==> config.mk <==
export PLATFORM = ihp-sg13g2
export DESIGN_NAME = register_file_flat
export DESIGN_NICKNAME = d
export VERILOG_FILES = /design/src/rtl/register_file_pkg.sv /design/src/rtl/register_file_if.sv /design/src/rtl/register_file_decoder5_32.sv /design/src/rtl/register_file_mux32.sv /design/src/rtl/register_file.sv /design/src/flat_wrapper.sv
export SDC_FILE = /design/constraint.sdc
export NUM_CORES = 2
export LEC_CHECK = 0
export ABC_CLOCK_PERIOD_IN_PS = 1520
export BUFFER_PORTS_ARGS = -buffer_cell sg13g2_buf_2
export CAP_MARGIN = 25
export CORE_AREA = 25 25 675 678
export CTS_CLUSTER_DIAMETER = 30
export DETAILED_ROUTE_END_ITERATION = 10
export DIE_AREA = 0 0 700 703
export GPL_TIMING_DRIVEN = 0
export PLACE_DENSITY = 0.49
export SKIP_CTS_REPAIR_TIMING = 1
export SYNTH_ARGS = -nofsm -noshare
export SYNTH_HDL_FRONTEND = slang
export SYNTH_HIERARCHICAL = 1
export SYNTH_SLANG_ARGS = --single-unit
==> constraint.sdc <==
create_clock -name clk -period 1.52 [get_ports clk]
set_clock_uncertainty 0.1 [all_clocks]
set_input_delay 0.304 -clock clk [delete_from_list [all_inputs] [get_ports clk]]
set_output_delay 0.304 -clock clk [all_outputs]
set_load 0.05 [all_outputs]
==> src/rtl/register_file_pkg.sv <==
// Shared sizing constants for the 32 x 32-bit MIPS register file.
package register_file_pkg;
  localparam int DATA_W    = 32;
  localparam int ADDR_W    = 5;
  localparam int REG_COUNT = 2 ** ADDR_W;
  localparam logic [ADDR_W-1:0] REG_ZERO = 5'd0;
endpackage

==> src/rtl/register_file_if.sv <==
// Write/read bus of the register file: decode drives addresses and write data,
// the file returns two combinational read words.
interface register_file_if;
  import register_file_pkg::*;

  logic              write_en;
  logic [ADDR_W-1:0] write_addr;
  logic [DATA_W-1:0] write_data;
  logic [ADDR_W-1:0] read_addr_a;
  logic [ADDR_W-1:0] read_addr_b;
  logic [DATA_W-1:0] read_data_a;
  logic [DATA_W-1:0] read_data_b;

  modport master (
    output write_en, write_addr, write_data, read_addr_a, read_addr_b,
    input  read_data_a, read_data_b
  );

  modport slave (
    input  write_en, write_addr, write_data, read_addr_a, read_addr_b,
    output read_data_a, read_data_b
  );
endinterface

==> src/rtl/register_file_decoder5_32.sv <==
// Write-side 5-to-32 one-hot decoder; all lines low when the enable is low.
module decoder5_32
  import register_file_pkg::*;
(
  input  logic                 en_i,
  input  logic [ADDR_W-1:0]    addr_i,
  output logic [REG_COUNT-1:0] onehot_o
);
  genvar gi;
  generate
    for (gi = 0; gi < REG_COUNT; gi++) begin : g_line
      assign onehot_o[gi] = en_i && (addr_i == ADDR_W'(gi));
    end
  endgenerate
endmodule

==> src/rtl/register_file_mux32.sv <==
// Single-bit 32-to-1 selector; the read ports use one per data bit.
module mux32_1
  import register_file_pkg::*;
(
  input  logic [REG_COUNT-1:0] src_i,
  input  logic [ADDR_W-1:0]    sel_i,
  output logic                 bit_o
);
  assign bit_o = src_i[sel_i];
endmodule

==> src/rtl/register_file.sv <==
// 31 writable registers (r0 reads as zero) with one write port and two
// combinational read ports; asynchronous active-low clear.
module register_file
  import register_file_pkg::*;
(
  input  logic            clk,
  input  logic            rst_n,
  register_file_if.slave  bus
);
  logic [REG_COUNT-1:0] we_lines;
  logic [DATA_W-1:0]    regs_q [1:REG_COUNT-1];
  logic [DATA_W-1:0]    regs_d [1:REG_COUNT-1];
  logic [REG_COUNT-1:0] bit_plane [DATA_W];
  logic [DATA_W-1:0]    rd_a;
  logic [DATA_W-1:0]    rd_b;
  logic                 unused_we_zero;

  decoder5_32 u_dec (
    .en_i     (bus.write_en),
    .addr_i   (bus.write_addr),
    .onehot_o (we_lines)
  );

  // r0 has no storage, so its enable line goes nowhere
  assign unused_we_zero = we_lines[REG_ZERO];

  always_comb begin
    for (int r = 1; r < REG_COUNT; r++) begin
      regs_d[r] = regs_q[r];
      if (we_lines[r]) regs_d[r] = bus.write_data;
    end
  end

  always_ff @(posedge clk or negedge rst_n) begin
    if (!rst_n) begin
      for (int r = 1; r < REG_COUNT; r++) regs_q[r] <= '0;
    end else begin
      for (int r = 1; r < REG_COUNT; r++) regs_q[r] <= regs_d[r];
    end
  end

  // Transpose storage into per-bit planes; plane bit 0 is the hardwired zero
  always_comb begin
    for (int b = 0; b < DATA_W; b++) begin
      bit_plane[b] = '0;
      for (int r = 1; r < REG_COUNT; r++) bit_plane[b][r] = regs_q[r][b];
    end
  end

  genvar gi;
  generate
    for (gi = 0; gi < DATA_W; gi++) begin : g_rd
      mux32_1 u_mux_a (
        .src_i (bit_plane[gi]),
        .sel_i (bus.read_addr_a),
        .bit_o (rd_a[gi])
      );
      mux32_1 u_mux_b (
        .src_i (bit_plane[gi]),
        .sel_i (bus.read_addr_b),
        .bit_o (rd_b[gi])
      );
    end
  endgenerate

  assign bus.read_data_a = rd_a;
  assign bus.read_data_b = rd_b;
endmodule

==> src/flat_wrapper.sv <==
// flat-port wrapper written by rule: the top's interface ports become plain ports
module register_file_flat import register_file_pkg::*;
  (clk, rst_n, bus_write_en, bus_write_addr, bus_write_data, bus_read_addr_a, bus_read_addr_b, bus_read_data_a, bus_read_data_b);
  register_file_if bus_i ();
  input  logic clk;
  input  logic rst_n;
  input wire logic [$bits(bus_i.write_en)-1:0] bus_write_en;
  input wire logic [$bits(bus_i.write_addr)-1:0] bus_write_addr;
  input wire logic [$bits(bus_i.write_data)-1:0] bus_write_data;
  input wire logic [$bits(bus_i.read_addr_a)-1:0] bus_read_addr_a;
  input wire logic [$bits(bus_i.read_addr_b)-1:0] bus_read_addr_b;
  output wire logic [$bits(bus_i.read_data_a)-1:0] bus_read_data_a;
  output wire logic [$bits(bus_i.read_data_b)-1:0] bus_read_data_b;
  assign bus_i.write_en = bus_write_en;
  assign bus_i.write_addr = bus_write_addr;
  assign bus_i.write_data = bus_write_data;
  assign bus_i.read_addr_a = bus_read_addr_a;
  assign bus_i.read_addr_b = bus_read_addr_b;
  assign bus_read_data_a = bus_i.read_data_a;
  assign bus_read_data_b = bus_i.read_data_b;
  register_file u_core (.clk(clk), .rst_n(rst_n), .bus(bus_i));
endmodule
==> metrics.txt <==
crit path kind in2out; worst min path class reg2reg; final hold vios 0; initial antenna violation count 7; Placer Congestion 0.4741; clk sink count 992; first-pass GRT wire length 452,500 µm; wire length on Metal4 12,060 µm; WHS Path Cells 1; vias per cell 6.787; area growth from synthesis to final layout 28.70%; clock share of power 48.8%; Filler cells 25.55k; site row count 172; Comb pwr share 12.4%; RSZ-0062 raised after global routing true; commonest cells after routing, fill and taps aside 1,122 x mux2_1, 983 x dfrbpq_1, 894 x mux2_2, 752 x nor2_1, 701 x buf_16; min Tclk post-route 2.149 ns; Finished Layout Cells 6,825; CTS max path bufs 4; Switching Fraction 19.02%; vias in the first global route 48.29k; min-delay src u_core/bit_plane[287]$_DFFE_PN0P_; worst setup slack after layout -0.6289 ns; CP max stage delay 0.23 ns; input/output buffers just under 80; htree depth 6; Power Internal ~0.093 W; WL final 333,700 µm; Clock transition at path regs 0.02 ns; max-fanout violation count 1; # DRC 0; Sw Pwr 0.02183 W; TritonCTS clock tree built; Critical Path Slowest Stage Cell or4_1; Tcrit/Tclk final 141.4%; 1st-pass router iterations 5; Gate Count Post-Synth 5,291; Critical R2R Launch u_core/bit_plane[273]$_DFFE_PN0P_; crit start category primary input; ratio of cells with drive above 1 in the final layout 37.76%; sequence of cells on the critical path buf_4 -> buf_2 -> buf_2 -> buf_2 -> nor2b_1 -> o21ai_1 -> nor4_1 -> or4_1 -> buf_8; I/O pin count 114; Slew HR 75.93%; ANT nets after route 0; maximum VDD drop between 0.015 and 0.02 V; Die Wd 700 µm; R2R depth 2; die height about 700 µm; sequential power share 38.8%; tap cells 0; Placed Cells 6,041; Setup-failing EPs final about 260; total power 0.1148 W; Metal3 wire length 157,800 µm; reg2reg setup slack 0.95 ns; setup_tns -36.02 ns; Metal2 wire length between 150,000 and 200,000 µm; post-synthesis area per instance 22.24 µm²; Max Cap Violations 0; worst-path maximum fanout 8; Pwr Density 758.0 mW/mm²; Nets 6,662; max frequency 465.4 MHz; R2R Path End u_core/bit_plane[273]$_DFFE_PN0P_; hpwl dp 242,400 µm; grt ovf 0; Lkg Pwr 18,620 nW; most frequent CP cell buf_2; failing checks max-fanout violations, negative setup slack; most common cell after layout, fill and taps aside mux2_1; WP data arrival about 1.7 ns; total CTS buffers 404; pin count of the biggest net entering global routing 33; Routed wire per std cell 48.90 µm; Util after Layout 35.86%; max-slew violations 0; worst hold path endpoint u_core/bit_plane[287]$_DFFE_PN0P_; Via Count 46.32k; required time of the worst setup path 1.12 ns; Die Area 0.4921 mm²; starting density of the core 27.86%; DRT iter0 DRCs 3,083; pre-CTS setup slack -1.947 ns; Synthesis Warnings just under 70; max reg flops 992; worst skew pair latency approximately 0.46 ns; area of the core 0.4222 mm²; kind of end point of the critical path output pin; GRT Util Overall 8.417%; Worst Max-Slew Pin Slew between 0.6 and 0.7 ns; status finished, violations left; Cell Area, Synth 0.1177 mm²; Root Buffer buf_16
[per-stage QoR]
stage | cell area (µm²) | hold slack (ns)
after global routing | 151400 | 0.09738
after global placement | 118800 | 0.2181
final | 151400 | 0.2250
after detailed placement | 123200 | 0.2197
after floorplan | 118100 | 0.2084
after CTS | 144100 | -0.2469
[critical path, delay by kind of cell]
| kind | cells | cell delay, ns |
|---|---|---|
| buf+inv | 5 | 0.83 |
| compound gates | 1 | 0.07 |
| simple gates | 3 | 0.52 |
[worst max-delay path by stage]
stage	from	end	slack, ns	cells after the start
2_1_floorplan	bus_read_addr_a[0]	bus_read_data_a[10]	0.09	6
3_3_place_gp	rst_n	u_core/bit_plane[612]$_DFFE_PN0P_	-13.02	1
3_5_place_dp	bus_read_addr_b[1]	bus_read_data_b[11]	-1.95	12
4_1_cts	bus_read_addr_b[1]	bus_read_data_b[11]	-1.95	12
5_1_grt	bus_read_addr_b[0]	bus_read_data_b[10]	-0.87	8
6_report	bus_read_addr_a[4]	bus_read_data_a[10]	-0.63	9
[layout make-up]
cell class | count | area, µm² | area share (%)
clock buffers | 460 | 19840 | 13.10
repair buffers | 852 | 10900 | 7.200
clock inverters | 158 | 999.7 | 0.6602
flip-flops and latches | 992 | 48610 | 32.11
plain buffers | 384 | 14240 | 9.404
diodes | 1 | 5.443 | 0.003595
tie cells | 64 | 464.5 | 0.3068
multi-input cells | 3914 | 56350 | 37.22
[metal layers]
| metal | track usage [%] | vias up | part of all wire [%] |
|---|---|---|---|
| Metal1 | - | 22590 | - |
| Metal2 | 18.87 | 22415 | 49 |
| Metal5 | 0 | - | 0.025 |
| Metal3 | 14.67 | 1301 | 47 |
| Metal4 | 0.5100 | 17 | 3.6 |
[power groups by stage]
| stage | Clock, W | Combinational (W) | Sequential (W) |
|---|---|---|---|
| floorplan | 0 | 0.0101 | 0.0438 |
| global placement | 0 | 0.0129 | 0.0465 |
| detailed placement | 0 | 0.0131 | 0.0446 |
| CTS | 0.0561 | 0.0131 | 0.0445 |
| global route | 0.0576 | 0.0152 | 0.0450 |
| finish | 0.0560 | 0.0143 | 0.0445 |
No activity file was read; power rests on OpenSTA's default activity.
